`src/rtl/uart_pkg.sv`:
```
// Shared UART receiver definitions: FSM state encoding and default frame geometry.
// Latency: n/a (types and constants only).
// Backpressure: n/a.
package uart_pkg;

    typedef enum logic [1:0] {
        IDLE  = 2'd0,
        START = 2'd1,
        DATA  = 2'd2,
        STOP  = 2'd3
    } state_t;

    localparam int DEFAULT_DATA_BITS  = 8;
    localparam int DEFAULT_OVERSAMPLE = 16;

endpackage

```
`src/rtl/uart_sync_2ff.sv`:
```
// Two-flop synchronizer bringing an asynchronous level into the clk domain.
// Latency: two clk cycles.
// Backpressure: none; the output follows the input continuously.
module uart_sync_2ff #(
    parameter logic RESET_VAL = 1'b1
) (
    input  logic clk,
    input  logic rst_n,
    input  logic d,
    output logic q
);

    logic meta;

    // First flop may go metastable; second flop gives it a full cycle to settle.
    always_ff @(posedge clk or negedge rst_n) begin
        if (!rst_n) begin
            meta <= RESET_VAL;
            q    <= RESET_VAL;
        end else begin
            meta <= d;
            q    <= meta;
        end
    end

endmodule

```
`src/rtl/uart_rx.sv`:
```
// Oversampling UART receiver: start-bit qualification, LSB-first data, stop check.
// Latency: rx_valid/frame_err register one sys_clk edge after the mid-stop-bit tick.
// Backpressure: rx_valid/rx_ready handshake; an unconsumed byte is overwritten and flagged by overrun.
module uart_rx
    import uart_pkg::*;
#(
    parameter int DATA_BITS  = DEFAULT_DATA_BITS,
    parameter int OVERSAMPLE = DEFAULT_OVERSAMPLE
) (
    input  logic                 sys_clk,
    input  logic                 reset_n,
    input  logic                 sample_tick,
    input  logic                 rx,
    output logic [DATA_BITS-1:0] rx_data,
    output logic                 rx_valid,
    input  logic                 rx_ready,
    output logic                 frame_err,
    output logic                 overrun,
    output logic                 busy
);

    localparam int TW = $clog2(OVERSAMPLE);
    localparam int BW = $clog2(DATA_BITS + 1);
    localparam logic [TW-1:0] HALF_LAST = TW'(OVERSAMPLE / 2 - 1);
    localparam logic [TW-1:0] FULL_LAST = TW'(OVERSAMPLE - 1);
    localparam logic [BW-1:0] BIT_LAST  = BW'(DATA_BITS - 1);

    logic                 rx_s;
    state_t               state, state_nxt;
    logic [TW-1:0]        tick_cnt, tick_nxt;
    logic [BW-1:0]        bit_cnt, bit_nxt;
    logic [DATA_BITS-1:0] shift_q, shift_nxt;
    logic                 byte_done;
    logic                 stop_bad;

    uart_sync_2ff #(.RESET_VAL(1'b1)) u_sync (
        .clk   (sys_clk),
        .rst_n (reset_n),
        .d     (rx),
        .q     (rx_s)
    );

    // Frame-tracking state: FSM, oversample counter, bit counter, shift register.
    always_ff @(posedge sys_clk or negedge reset_n) begin
        if (!reset_n) begin
            state    <= IDLE;
            tick_cnt <= '0;
            bit_cnt  <= '0;
            shift_q  <= '0;
        end else begin
            state    <= state_nxt;
            tick_cnt <= tick_nxt;
            bit_cnt  <= bit_nxt;
            shift_q  <= shift_nxt;
        end
    end

    // Next-state logic; everything only moves on a sample tick.
    always_comb begin
        state_nxt = state;
        tick_nxt  = tick_cnt;
        bit_nxt   = bit_cnt;
        shift_nxt = shift_q;
        byte_done = 1'b0;
        stop_bad  = 1'b0;
        if (sample_tick) begin
            case (state)
                IDLE: begin
                    if (!rx_s) begin
                        state_nxt = START;
                        tick_nxt  = '0;
                    end
                end
                START: begin
                    // Half a bit in: a line that has gone high again was only a glitch.
                    if (tick_cnt == HALF_LAST) begin
                        if (!rx_s) begin
                            state_nxt = DATA;
                            tick_nxt  = '0;
                            bit_nxt   = '0;
                        end else begin
                            state_nxt = IDLE;
                        end
                    end else begin
                        tick_nxt = tick_cnt + 1'b1;
                    end
                end
                DATA: begin
                    // Sample one full bit period after the previous centre point.
                    if (tick_cnt == FULL_LAST) begin
                        tick_nxt  = '0;
                        shift_nxt = {rx_s, shift_q[DATA_BITS-1:1]};
                        bit_nxt   = bit_cnt + 1'b1;
                        if (bit_cnt == BIT_LAST) begin
                            state_nxt = STOP;
                        end
                    end else begin
                        tick_nxt = tick_cnt + 1'b1;
                    end
                end
                STOP: begin
                    // Leave at mid-stop so a following start edge is never missed.
                    if (tick_cnt == FULL_LAST) begin
                        tick_nxt  = '0;
                        state_nxt = IDLE;
                        if (rx_s) begin
                            byte_done = 1'b1;
                        end else begin
                            stop_bad = 1'b1;
                        end
                    end else begin
                        tick_nxt = tick_cnt + 1'b1;
                    end
                end
                default: state_nxt = IDLE;
            endcase
        end
    end

    // Output holding register, valid flag and one-cycle status pulses.
    always_ff @(posedge sys_clk or negedge reset_n) begin
        if (!reset_n) begin
            rx_data   <= '0;
            rx_valid  <= 1'b0;
            frame_err <= 1'b0;
            overrun   <= 1'b0;
        end else begin
            if (byte_done) begin
                rx_data  <= shift_q;
                rx_valid <= 1'b1;
            end else if (rx_valid && rx_ready) begin
                rx_valid <= 1'b0;
            end
            frame_err <= stop_bad;
            // A handshake in the completion cycle means the old byte was taken.
            overrun   <= byte_done && rx_valid && !rx_ready;
        end
    end

    assign busy = (state != IDLE);

endmodule

```
`config.mk`:
```
export PLATFORM = ihp-sg13g2
export DESIGN_NAME = uart_rx
export DESIGN_NICKNAME = d
export VERILOG_FILES = /design/src/rtl/uart_pkg.sv /design/src/rtl/uart_sync_2ff.sv /design/src/rtl/uart_rx.sv
export SDC_FILE = /design/constraint.sdc
export NUM_CORES = 1
export LEC_CHECK = 0
export ABC_AREA = 0
export BUFFER_PORTS_ARGS = -buffer_cell sg13g2_buf_2
export CAP_MARGIN = 20
export CORE_MARGIN = 20
export CORE_UTILIZATION = 61
export CTS_CLUSTER_SIZE = 6
export DETAILED_ROUTE_END_ITERATION = 12
export PLACE_DENSITY = 0.86
export REMOVE_ABC_BUFFERS = 1
export SLEW_MARGIN = 40
export SYNTH_ARGS = -nofsm -noshare
export SYNTH_HDL_FRONTEND = slang
export SYNTH_SLANG_ARGS = --single-unit
```
`constraint.sdc`:
```
create_clock -name sys_clk -period 2.5 [get_ports sys_clk]
set_input_delay 0.375 -clock sys_clk [delete_from_list [all_inputs] [get_ports sys_clk]]
set_output_delay 0.375 -clock sys_clk [all_outputs]
set_load 0.01 [all_outputs]
```
; ---- Word level (Yosys, flattened, before mapping)
; Cells that the tools add are included.
[totals]
register_bits = 31
out_inout_bits = 12
inputBits = 5
wordCells = 61
[op_classes]
add_sub_neg = 2
eq_ne = 12
mux = 25
reduce_logical = 12
[ops]
columns = operator, count
row1 = $mux W4, 6
row2 = $mux W2, 6
row3 = $ne A2 B2 Y1 const B, 6
row4 = $pmux W4 S3, 1
row5 = $mux W1, 10
row6 = $add A4 B1 Y4 const B, 2
row7 = $eq A4 B3 Y1 const B, 2
row8 = $pmux W2 S4, 1
row9 = $pmux W4 S2, 1
row10 = $reduce_and A6 Y1, 1
row11 = $reduce_bool A2 Y1, 3
row12 = $reduce_and A5 Y1, 1
row13 = $eq A2 B2 Y1 const B, 2
row14 = $eq A4 B4 Y1 const B, 1
row15 = $logic_and A1 B1 Y1, 3
row16 = $reduce_and A3 Y1, 1
row17 = $eq A2 B1 Y1 const B, 1
row18 = $logic_not A2 Y1, 1
row19 = $reduce_or A2 Y1, 1
row20 = $logic_not A1 Y1, 1

; ---- Longest topological paths before layout
; Gate-level depths: netlist (run 1).
[logic_depth]
depth_word = 6
mapped_depth = 6
depth_no_buf = 5

; ---- Hierarchy
; Synthesis (run 1) repeated with hierarchy kept, for this count alone.
[hier_totals]
hier_cells = 121
hier_area_um2 = 2560.1
[modules_own_cells]
columns = mod, instances, seq_area_each_um2, cells_per_inst, area_each_um2
row1 = uart_rx, 1, 1420.7, 117, 2447.6
row2 = uart_sync_2ff, 1, 98.0, 4, 112.5

; ---- Worst setup path before layout (run 1)
; OpenSTA, ideal clock, no wires.
[synth_timing]
path_kind = input port to flip-flop
from = in sample_tick
to = reg shift_q[7]
path_stages = 4
n_path_buf = 1
setup_ns = 0.122
arrival_time_ns = 1.074
setup_slack_ns = 1.304
required_ns = 2.378
cell_sequence = nand4_1 -> nor3_2 -> buf_8 -> mux2_1
[synth_between]
elab_chain_cells = 1
[synth_rtl]
columns = item, line_no
row1 = start: declaration, uart_rx.sv:12  ; input logic sample_tick,
row2 = $reduce_and A3 Y1 (no source line), n/a
row3 = end signal: assignment, uart_rx.sv:54  ; shift_q <= shift_nxt;
row4 = end: declaration, uart_rx.sv:32  ; logic [DATA_BITS-1:0] shift_q, shift_nxt;
; Every way passes these cells.
; A chain may end at the register's enable or synchronous reset.

; ---- Final worst setup path (run 1)
[layout_timing]
from = reg tick_cnt[2]
to = reg bit_cnt[3]
[layout_between]
elab_chain_cells = 3
elab_cells_between_ends = 5
cone_classes = eq/ne (4) / reduce/logical (1)
[layout_rtl]
columns = item, line_no
row1 = start: declaration, uart_rx.sv:30  ; logic [TW-1:0] tick_cnt, tick_nxt;
row2 = start signal: assignment, uart_rx.sv:52  ; tick_cnt <= tick_nxt;
row3 = $eq A4 B4 Y1 / $eq A4 B3 Y1 (equally long branches), "uart_rx.sv:90, uart_rx.sv:76"
row4 = $ne A2 B2 Y1 (no source line), n/a
row5 = $reduce_and A5 Y1 (no source line) (*), n/a
row6 = end signal: assignment, uart_rx.sv:53  ; bit_cnt <= bit_nxt;
row7 = end: declaration, uart_rx.sv:31  ; logic [BW-1:0] bit_cnt, bit_nxt;
; Mark *: on every way between the ends. The rest lies on a longest branch, timed or not.

==> impl_metrics.csv, run 1 <==
group,metric,value,unit
clock_tree,clock_sinks,31,
floorplan,taps,0,
detailed_routing,metal2_length,2020,um
detailed_routing,vias_per_cell,6.43,
logic_synthesis,synth_area_per_cell,20.0,sq um
job,max_cap_violations,0,
floorplan,ios,17,
floorplan,die_h,104,um
logic_synthesis,netlist_area,0.00252,sq mm
global_routing,antenna_found_initial,0,
worst_setup_path,path_class,"reg -> reg",
floorplan,core-area,0.00386,sq mm
detailed_routing,detail_route.drc_violations,0,
sta,setup_tns,0,ps
clock_tree,ctsHoldBuffers,0,
worst_setup_path,cp.required,2600,ps
floorplan,fp.dieW,104,um
detailed_routing,drtIter0Drc,130,
global_routing,grt_pass1_wl,5990,um
sta,period_share,56.1,%
hold_path,min_path_type,"reg -> reg",
sta,slew-limit-headroom,85.5,%
worst_setup_path,cp_max_fo,8,
detailed_routing,drtAntennaViolNets,0,
sta,min_period,1400,ps
global_routing,grt_max_degree,9,
clock_tree,path_clk_slew,50,ps
clock_tree,h-tree-depth,3,
global_routing,grt_pass1_vias,987,
detailed_routing,metal3_length,1540,um
clock_tree,cts_setup_buffers,0,
worst_setup_path,cp_data_arrival_time,1500,ps
global_routing,grt_overflow_total,0,
global_routing,grt_usage,5.18,%
place,io_buffers,16,
power,ir_drop,3.71,mV
logic_synthesis,synth_cells,126,
clock_tree,clock_latency,220,ps
sta,tightest_slew,364,ps
finish,fin_nets,163,
worst_setup_path,cp-end-kind,"flip-flop",
floorplan,die_area,0.0109,sq mm
detailed_routing,dr_wl_metal4,150,um
sta,drv_fanout,0,
place,place.gp.congestion,0.478,
sta,slew_violations,0,
clock_tree,cts_resized,0,
sta,fin_worst_skew,3.87,ps
power,powerDensity,427,mW/mm^2
clock_tree,root_buffer,"buf_2",
clock_tree,cts.path.max_buffers,2,
sta,hold_viol,0,
finish,post-route-util,71.8,%
logic_synthesis,ys_ff_latch,31,
finish,num_antenna_cells,0,
floorplan,start_util,65.4,%
logic_synthesis,yosysWarnings,1,
logic_synthesis,ys_seq_area_share,60.2,%
logic_synthesis,synth_cell_type_count,24,
detailed_routing,wl_per_cell,23.6,um
sta,setup-violations-final,0,
finish,fillCellCount,167,
power,p_leak,85.3,nW
finish,drive_above_1_share,17.2,%
sta,hold_slack,197,ps
clock_tree,cts_tree,"done",
floorplan,num_rows,16,
sta,rsz0062_at_grt,"false",
outcome,status,"finished clean",
detailed_routing,first_pass_iters,4,
place,dpl.hpwl,2870,um
detailed_routing,wl,3710,um
clock_tree,cts_buffers,9,
worst_setup_path,startpoint_type,"flip-flop",
finish,synthToLayoutAreaGrowth,9.78,%
detailed_routing,vias,1009,
sta,fmax,713,MHz
## through the flow
| step | instance area [sq um] | power [W] | worst slack (ps) | std cells |
|---|---|---|---|---|
| 4_1_cts | 2770 | 0.00119 | 1120 | 157 |
| 6_report | 2770 | 0.00118 | 1100 | 157 |
| 2_1_floorplan | 2470 | 0.000948 | 1030 | 121 |
| 5_1_grt | 2770 | 0.00124 | 999 | 157 |
| 3_3_place_gp | 2680 | 0.00101 | 947 | 147 |
| 3_5_place_dp | 2680 | 0.00102 | 904 | 147 |
## path summary, 6_finish.rpt
kind	startpoint	end	slack (ps)	depth (start not counted)
worst max-delay path	tick_cnt[2]	bit_cnt[3]	1100	5
worst min-delay path	u_sync.meta	u_sync.q	200	0
max in group asynchronous	reset_n	u_sync.q	1670	3
worst max register to register	tick_cnt[2]	bit_cnt[3]	1100	5
worst min register to register	u_sync.meta	u_sync.q	200	0
min in group asynchronous	reset_n	tick_cnt[2]	330	1
## sequential cells by signal, summed over array words and instances (netlist names)
signal and count:
shift_q 8, u_sync.q 1, state 2, rx_valid 1
u_sync.meta 1, rx_data 8, bit_cnt 4, overrun 1
frame_err 1, tick_cnt 4
## report_power, final
group / switching [W] / internal [W]
registers: 0.0000400 / 0.000761
clock network: 0.0000995 / 0.0000714
logic: 0.000125 / 0.0000865
total: 0.000265 / 0.000919
## cell usage in the layout, fill, tap and decap left out, drive strengths merged
| cell | instances |
|---|---|
| a22oi | 4 |
| nor2b | 6 |
| mux2 | 16 |
| or2 | 3 |
| inv | 10 |
| nor2 | 5 |
| nand4 | 1 |
| nor3 | 4 |
| buf | 35 |
| or4 | 1 |
| a21oi | 10 |
| o21ai | 12 |
| nand3 | 3 |
| dfrbpq | 31 |
| nand2b | 2 |
| nor4 | 2 |
| and2 | 3 |
| nand3b | 1 |
| nand2 | 7 |
| and4 | 1 |
## kinds of logic (layout without fill, tap and decap cells)
family          count (synthesis)  count (layout)  share of synthesized area (%)
buf+inv                        14              45                           4.24
flops                          31              31                           60.2
simple gates                   39              39                           14.2
compound gates                 26              26                           9.84
mux                            16              16                           11.5
## cell usage after synthesis
cell type,number,share of area (%)
a21oi_1,9,3.2
a21oi_2,1,0.58
a22oi_1,4,1.7
and2_1,3,1.1
and4_1,1,0.58
buf_1,1,0.29
buf_2,3,1.1
buf_8,1,0.93
dfrbpq_1,31,60
inv_1,9,1.9
mux2_1,16,12
nand2_1,7,2.0
nand2b_1,2,0.72
nand3_1,3,1.1
nand3b_1,1,0.50
nand4_1,1,0.43
nor2_1,5,1.4
nor2b_1,6,2.2
nor3_1,3,1.1
nor3_2,1,0.65
nor4_1,2,0.86
o21ai_1,12,4.3
or2_1,3,1.1
or4_1,1,0.58
## critical path, cell delays in order, from the launching register on
cell and delay [ps]:
dfrbpq_1 240, nand4_1 350, nor3_2 240, buf_1 240, nand3_1 120, a22oi_1 90
## cell type report
| class | count | area (sq um) | area share [%] |
|---|---|---|---|
| Clock buffer | 9 | 81.6 | 2.95 |
| Inverter | 9 | 49.0 | 1.77 |
| Timing Repair Buffer | 26 | 218 | 7.86 |
| Multi-Input combinational cell | 81 | 898 | 32.4 |
| Sequential cell | 31 | 1520 | 54.8 |
| Clock inverter | 1 | 5.44 | 0.196 |
## layer usage
layer	track usage (%)	vias to the layer above	share of wire, %
Metal4	0.272	0	4.0
Metal3	7.43	33	41
Metal5	0	-	0
Metal2	13.9	452	54
Metal1	-	524	-
No activity file was read; power rests on OpenSTA's default activity.
==> run 2, diff against run 1 <==
Settings changed: CORE_UTILIZATION 61 to 51, PLACE_DENSITY 0.86 to 0.76.
Clock period 2.5 ns to 1.17 ns, I/O delays scaled along.
==> impl_metrics.csv, run 2 (synthesized netlist as in run 1, its figures left out) <==
group,metric,value,unit
worst_setup_path,cp_data_arrival_time,1180,ps
detailed_routing,drtAntennaViolNets,0,
sta,tightest_slew,218,ps
detailed_routing,metal3_length,1640,um
sta,hold_slack,67.4,ps
sta,slew_violations,0,
clock_tree,clock_sinks,31,
finish,num_antenna_cells,0,
detailed_routing,detail_route.drc_violations,0,
sta,period_share,93.7,%
detailed_routing,wl,4080,um
detailed_routing,first_pass_iters,4,
finish,final_common_cell,"dfrbpq_1",
clock_tree,root_buffer,"buf_4",
worst_setup_path,cp-end-kind,"flip-flop",
floorplan,core-area,0.00450,sq mm
finish,fin_nets,171,
global_routing,grt_overflow_total,0,
worst_setup_path,path_class,"reg -> reg",
worst_setup_path,startpoint_type,"flip-flop",
floorplan,fp.dieW,110,um
clock_tree,ctsHoldBuffers,0,
finish,top_regs,"rx_data (8), shift_q (8)",
finish,post-route-util,64.7,%
sta,drv_fanout,0,
power,ir_drop,6.47,mV
detailed_routing,metal2_length,2310,um
place,dp_cells,153,
sta,fin_worst_skew,3.97,ps
job,max_cap_violations,0,
clock_tree,cts.path.max_buffers,2,
global_routing,antenna_found_initial,0,
clock_tree,cts_buffers,9,
power,p_leak,114,nW
floorplan,ios,17,
worst_setup_path,cp.required,1250,ps
sta,setup_tns,0,ps
clock_tree,path_clk_slew,30,ps
sta,slew-limit-headroom,91.3,%
sta,fmax,913,MHz
detailed_routing,dr_wl_metal4,130,um
floorplan,taps,0,
detailed_routing,drtIter0Drc,76,
clock_tree,h-tree-depth,3,
finish,synthToLayoutAreaGrowth,15.5,%
floorplan,num_rows,17,
global_routing,grt_pass1_vias,1059,
sta,hold_viol,0,
power,powerDensity,933,mW/mm^2
power,total_power,0.00272,W
finish,final_cells,165,
global_routing,grt_max_degree,9,
detailed_routing,wl_per_cell,24.7,um
outcome,status,"finished clean",
clock_tree,clock_latency,210,ps
floorplan,die_h,110,um
detailed_routing,vias,1060,
floorplan,die_area,0.0122,sq mm
finish,drive_above_1_share,20.0,%
floorplan,start_util,56.0,%
detailed_routing,vias_per_cell,6.42,
clock_tree,cts_tree,"done",
global_routing,grt_usage,4.92,%
place,place.gp.congestion,0.476,
sta,setup-violations-final,0,
sta,min_period,1100,ps
global_routing,grt_pass1_wl,6470,um
hold_path,min_path_type,"in -> reg",
place,io_buffers,16,
finish,layout_common_cells,"31 x dfrbpq_1, 17 x buf_2, 16 x mux2_1, 15 x buf_1, 12 x o21ai_1",
worst_setup_path,cp_max_fo,7,
place,dpl.hpwl,3090,um
==> run 2: cell types whose count changed in the layout (fill, tap and decap cells not counted), sizes merged <==
cell and delta:
buf +8
==> run 2: per-layer routing <==
layer | part of all wire (%) | track usage, % | up-vias
Metal2 | 57 | 13.2 | 493
Metal1 | - | - | 538
Metal4 | 3.2 | 0 | 0
Metal5 | 0 | 0 | -
Metal3 | 40 | 7.27 | 29
==> run 2: path summary, 6_finish.rpt <==
| kind | depth (start not counted) | slack [ps] | end | start |
|---|---|---|---|---|
| max reg2reg | 5 | 70 | tick_cnt[1] | tick_cnt[0] |
| min in group asynchronous | 1 | 190 | bit_cnt[1] | reset_n |
| max | 5 | 70 | tick_cnt[1] | tick_cnt[0] |
| max in group asynchronous | 2 | 690 | u_sync.meta | reset_n |
| min reg2reg | 0 | 190 | u_sync.q | u_sync.meta |
| min | 2 | 70 | u_sync.meta | rx |
==> run 2: timing repair <==
action	4_1_cts	5_1_grt
setup buffers	0	2
resized for setup	0	4
endpoints found under the hold margin	0	0
endpoints found under the setup margin	0	10
==> run 2: cell type report <==
cell class,instances,area [sq um]
clock buffers,9,131
repair buffers,34,292
inverters,9,49.0
multi-input cells,81,920
flip-flops and latches,31,1520
fillers,225,1590
clock inverters,1,5.44
==> run 2: per-stage QoR <==
stage                     setup slack, ps  area [sq um]
after floorplan                      -166          2470
after global placement               47.3          2740
after detailed placement            -6.08          2740
after CTS                            29.0          2870
after global routing                -5.71          2920
final                                74.2          2920
==> run 2: worst max-delay path, cell delays in order (launching register included) <==
cell and delay, ps:
dfrbpq_1 200, buf_1 150, nand3_1 200, nor4_2 180
a22oi_1 140, o21ai_1 100
==> run 2: power by group <==
part	switching [W]	internal (W)
registers	0.0000820	0.00163
logic	0.000294	0.000199
clock network	0.000231	0.000283
total	0.000606	0.00211
==> run 3, diff against run 2 <==
--- a/config.mk
+++ b/config.mk
@@ -10,11 +10,12 @@
 export CAP_MARGIN = 20
 export CORE_MARGIN = 20
-export CORE_UTILIZATION = 51
+export CORE_UTILIZATION = 61
 export CTS_CLUSTER_SIZE = 6
 export DETAILED_ROUTE_END_ITERATION = 12
-export PLACE_DENSITY = 0.76
+export PLACE_DENSITY = 0.86
 export REMOVE_ABC_BUFFERS = 1
 export SLEW_MARGIN = 40
 export SYNTH_ARGS = -nofsm -noshare
 export SYNTH_HDL_FRONTEND = slang
+export SYNTH_HIERARCHICAL = 1
 export SYNTH_SLANG_ARGS = --single-unit
==> constraint.sdc (replaced) <==
create_clock -name sys_clk -period 1.3 [get_ports sys_clk]
set_input_delay 0.13 -clock sys_clk [delete_from_list [all_inputs] [get_ports sys_clk]]
set_output_delay 0.13 -clock sys_clk [all_outputs]
set_load 0.01 [all_outputs]
==> impl_metrics.csv, run 3 <==
group,metric,value,unit
logic_synthesis,yosys.area.top_type_share,59.3,%
detailed_routing,vias_per_cell,6.63,
hold_path,hold_depth,3,
clock_tree,h-tree-depth,3,
clock_tree,cts_tree,"done",
global_routing,grt_pass1_vias,1024,
power,p_sw,0.000507,W
finish,synthToLayoutAreaGrowth,9.57,%
power,seqPwrFrac,68.8,%
job,max_cap_violations,0,
finish,drive_above_1_share,22.9,%
floorplan,fp.dieW,105,um
logic_synthesis,netlist_area,0.00256,sq mm
global_routing,grt_usage,5.55,%
logic_synthesis,synth_area_leaders,"dfrbpq_1 59%, mux2_1 12%, o21ai_1 5.0%",
hold_path,min_path_type,"in -> reg",
clock_tree,clock_sinks,31,
power,power_frac_comb,16.4,%
sta,fmax,863,MHz
sta,setup_tns,0,ps
finish,post-route-util,72.1,%
clock_tree,root_buffer,"buf_2",
detailed_routing,vias,1014,
finish,num_antenna_cells,0,
sta,setup-violations-final,0,
detailed_routing,detail_route.drc_violations,0,
floorplan,core-area,0.00389,sq mm
clock_tree,clock_latency,230,ps
logic_synthesis,synth_flop_cell,"dfrbpq_1",
floorplan,ios,17,
power,powerDensity,803,mW/mm^2
power,pwr-share-clk,14.8,%
sta,min_period,1160,ps
worst_setup_path,cpPeakStageDelay,260,ps
global_routing,grt_overflow_total,0,
outcome,status,"finished clean",
floorplan,die_h,105,um
sta,hold_viol,0,
global_routing,antenna_found_initial,0,
power,p_int,0.00174,W
worst_setup_path,cp-end-kind,"flip-flop",
detailed_routing,wl_per_cell,25.8,um
logic_synthesis,synth_area_per_cell,21.2,sq um
power,swShare,22.5,%
finish,final_common_cell,"dfrbpq_1",
floorplan,die_area,0.0110,sq mm
clock_tree,cts.path.max_buffers,2,
power,p_leak,85.2,nW
clock_tree,cts_resized,0,
worst_setup_path,cp_data_arrival_time,1260,ps
worst_setup_path,path_cells,"and4_2 -> nand2b_2 -> nor2_2 -> mux2_1",
global_routing,grt_max_degree,9,
clock_tree,cts_buffers,9,
finish,fin_nets,159,
logic_synthesis,synth.largest_area_cell,"dfrbpq_1",
detailed_routing,first_pass_iters,4,
power,total_power,0.00225,W
place,io_buffers,16,
worst_setup_path,path_class,"reg -> reg",
floorplan,taps,0,
sta,period_share,89.1,%
power,ir_drop,6.31,mV
sta,fin_worst_skew,9.26,ps
worst_setup_path,startpoint_type,"flip-flop",
worst_setup_path,r2r_cells,4,
logic_synthesis,synth_commonest_cells,"31 x dfrbpq_1, 17 x mux2_1, 14 x o21ai_1",
floorplan,start_util,65.8,%
sta,rsz0062_at_grt,"false",
place,place.gp.congestion,0.501,
worst_setup_path,slowest_stage,"dfrbpq_1",
logic_synthesis,yosysWarnings,4,
logic_synthesis,yosysMostFrequentCell,"dfrbpq_1",
finish,layout_common_cells,"31 x dfrbpq_1, 26 x buf_2, 17 x mux2_1, 14 x o21ai_1, 8 x buf_1",
global_routing,grt_pass1_wl,6500,um
sta,slew_violations,0,
finish,top_regs,"rx_data (8), shift_q (8)",
sta,tightest_slew,245,ps
place,dpl.hpwl,3060,um
logic_synthesis,ys_ff_latch,31,
floorplan,num_rows,16,
logic_synthesis,synth_cells,121,
detailed_routing,wl,3950,um
detailed_routing,drtAntennaViolNets,0,
sta,drv_fanout,0,
logic_synthesis,ys_seq_area_share,59.3,%
worst_setup_path,cp_max_fo,8,
clock_tree,path_clk_slew,50,ps
sta,slew-limit-headroom,90.2,%
logic_synthesis,synth_cell_type_count,30,
detailed_routing,drtIter0Drc,55,
worst_setup_path,cp.required,1400,ps
run 3: final timing paths:
path	from	to	slack (ps)
min in group asynchronous	reset_n	u_sync/meta	140
setup reg to reg	tick_cnt[0]	rx_data[1]	140
setup / recovery	tick_cnt[0]	rx_data[1]	140
hold reg to reg	u_sync/meta	u_sync/q	200
hold / removal	sample_tick	tick_cnt[0]	100
max in group asynchronous	reset_n	shift_q[5]	870
run 3: timing repair:
item / in CTS / in global routing
hold buffers: 0 / 1
hold endpoints to repair: 0 / 1
setup buffers: 0 / 0
run 3: per-layer routing:
metal	up-vias	track usage, %	wire [um]
Metal3	47	8.50	1720
Metal5	-	0	0
Metal4	0	0	223
Metal1	511	-	-
Metal2	456	14.5	2010
run 3: kinds of logic (layout without fill, tap and decap cells):
family,after synthesis,count (layout),synth area share (%)
simple gates,39,39,14.6
xor+xnor,2,2,1.13
mux,18,18,12.8
flops,31,31,59.3
buf+inv,9,41,3.97
compound gates,22,22,8.15
run 3: power groups by stage:
stage,registers (W),clock network [W],logic [W]
floorplan,0.00155,0,0.000251
global placement,0.00155,0,0.000346
detailed placement,0.00157,0,0.000361
CTS,0.00155,0.000344,0.000364
global route,0.00156,0.000382,0.000415
finish,0.00155,0.000334,0.000369
run 3: cell type report:
| cell class | count | area, sq um |
|---|---|---|
| clock buffers | 9 | 81.6 |
| clock inverters | 1 | 5.44 |
| fillers | 167 | 1090 |
| inverters | 5 | 30.8 |
| multi-input cells | 81 | 940 |
| flip-flops and latches | 31 | 1520 |
| repair buffers | 26 | 229 |
run 3: stage by stage:
stage | area [sq um] | instances | hold WS, ps | setup WS [ps]
floorplan | 2490 | 117 | 178 | 163
global placement | 2700 | 142 | 186 | 241
detailed placement | 2700 | 142 | 191 | 155
CTS | 2790 | 152 | 1.83 | 148
global route | 2810 | 153 | 81.7 | 87.1
finish | 2810 | 153 | 103 | 142
run 3: critical path: cells and delay by family, from the launching register on:
kind | cells | cell delay [ps]
and+or+nand+nor | 3 | 570
DFF | 1 | 260
muxes | 1 | 210
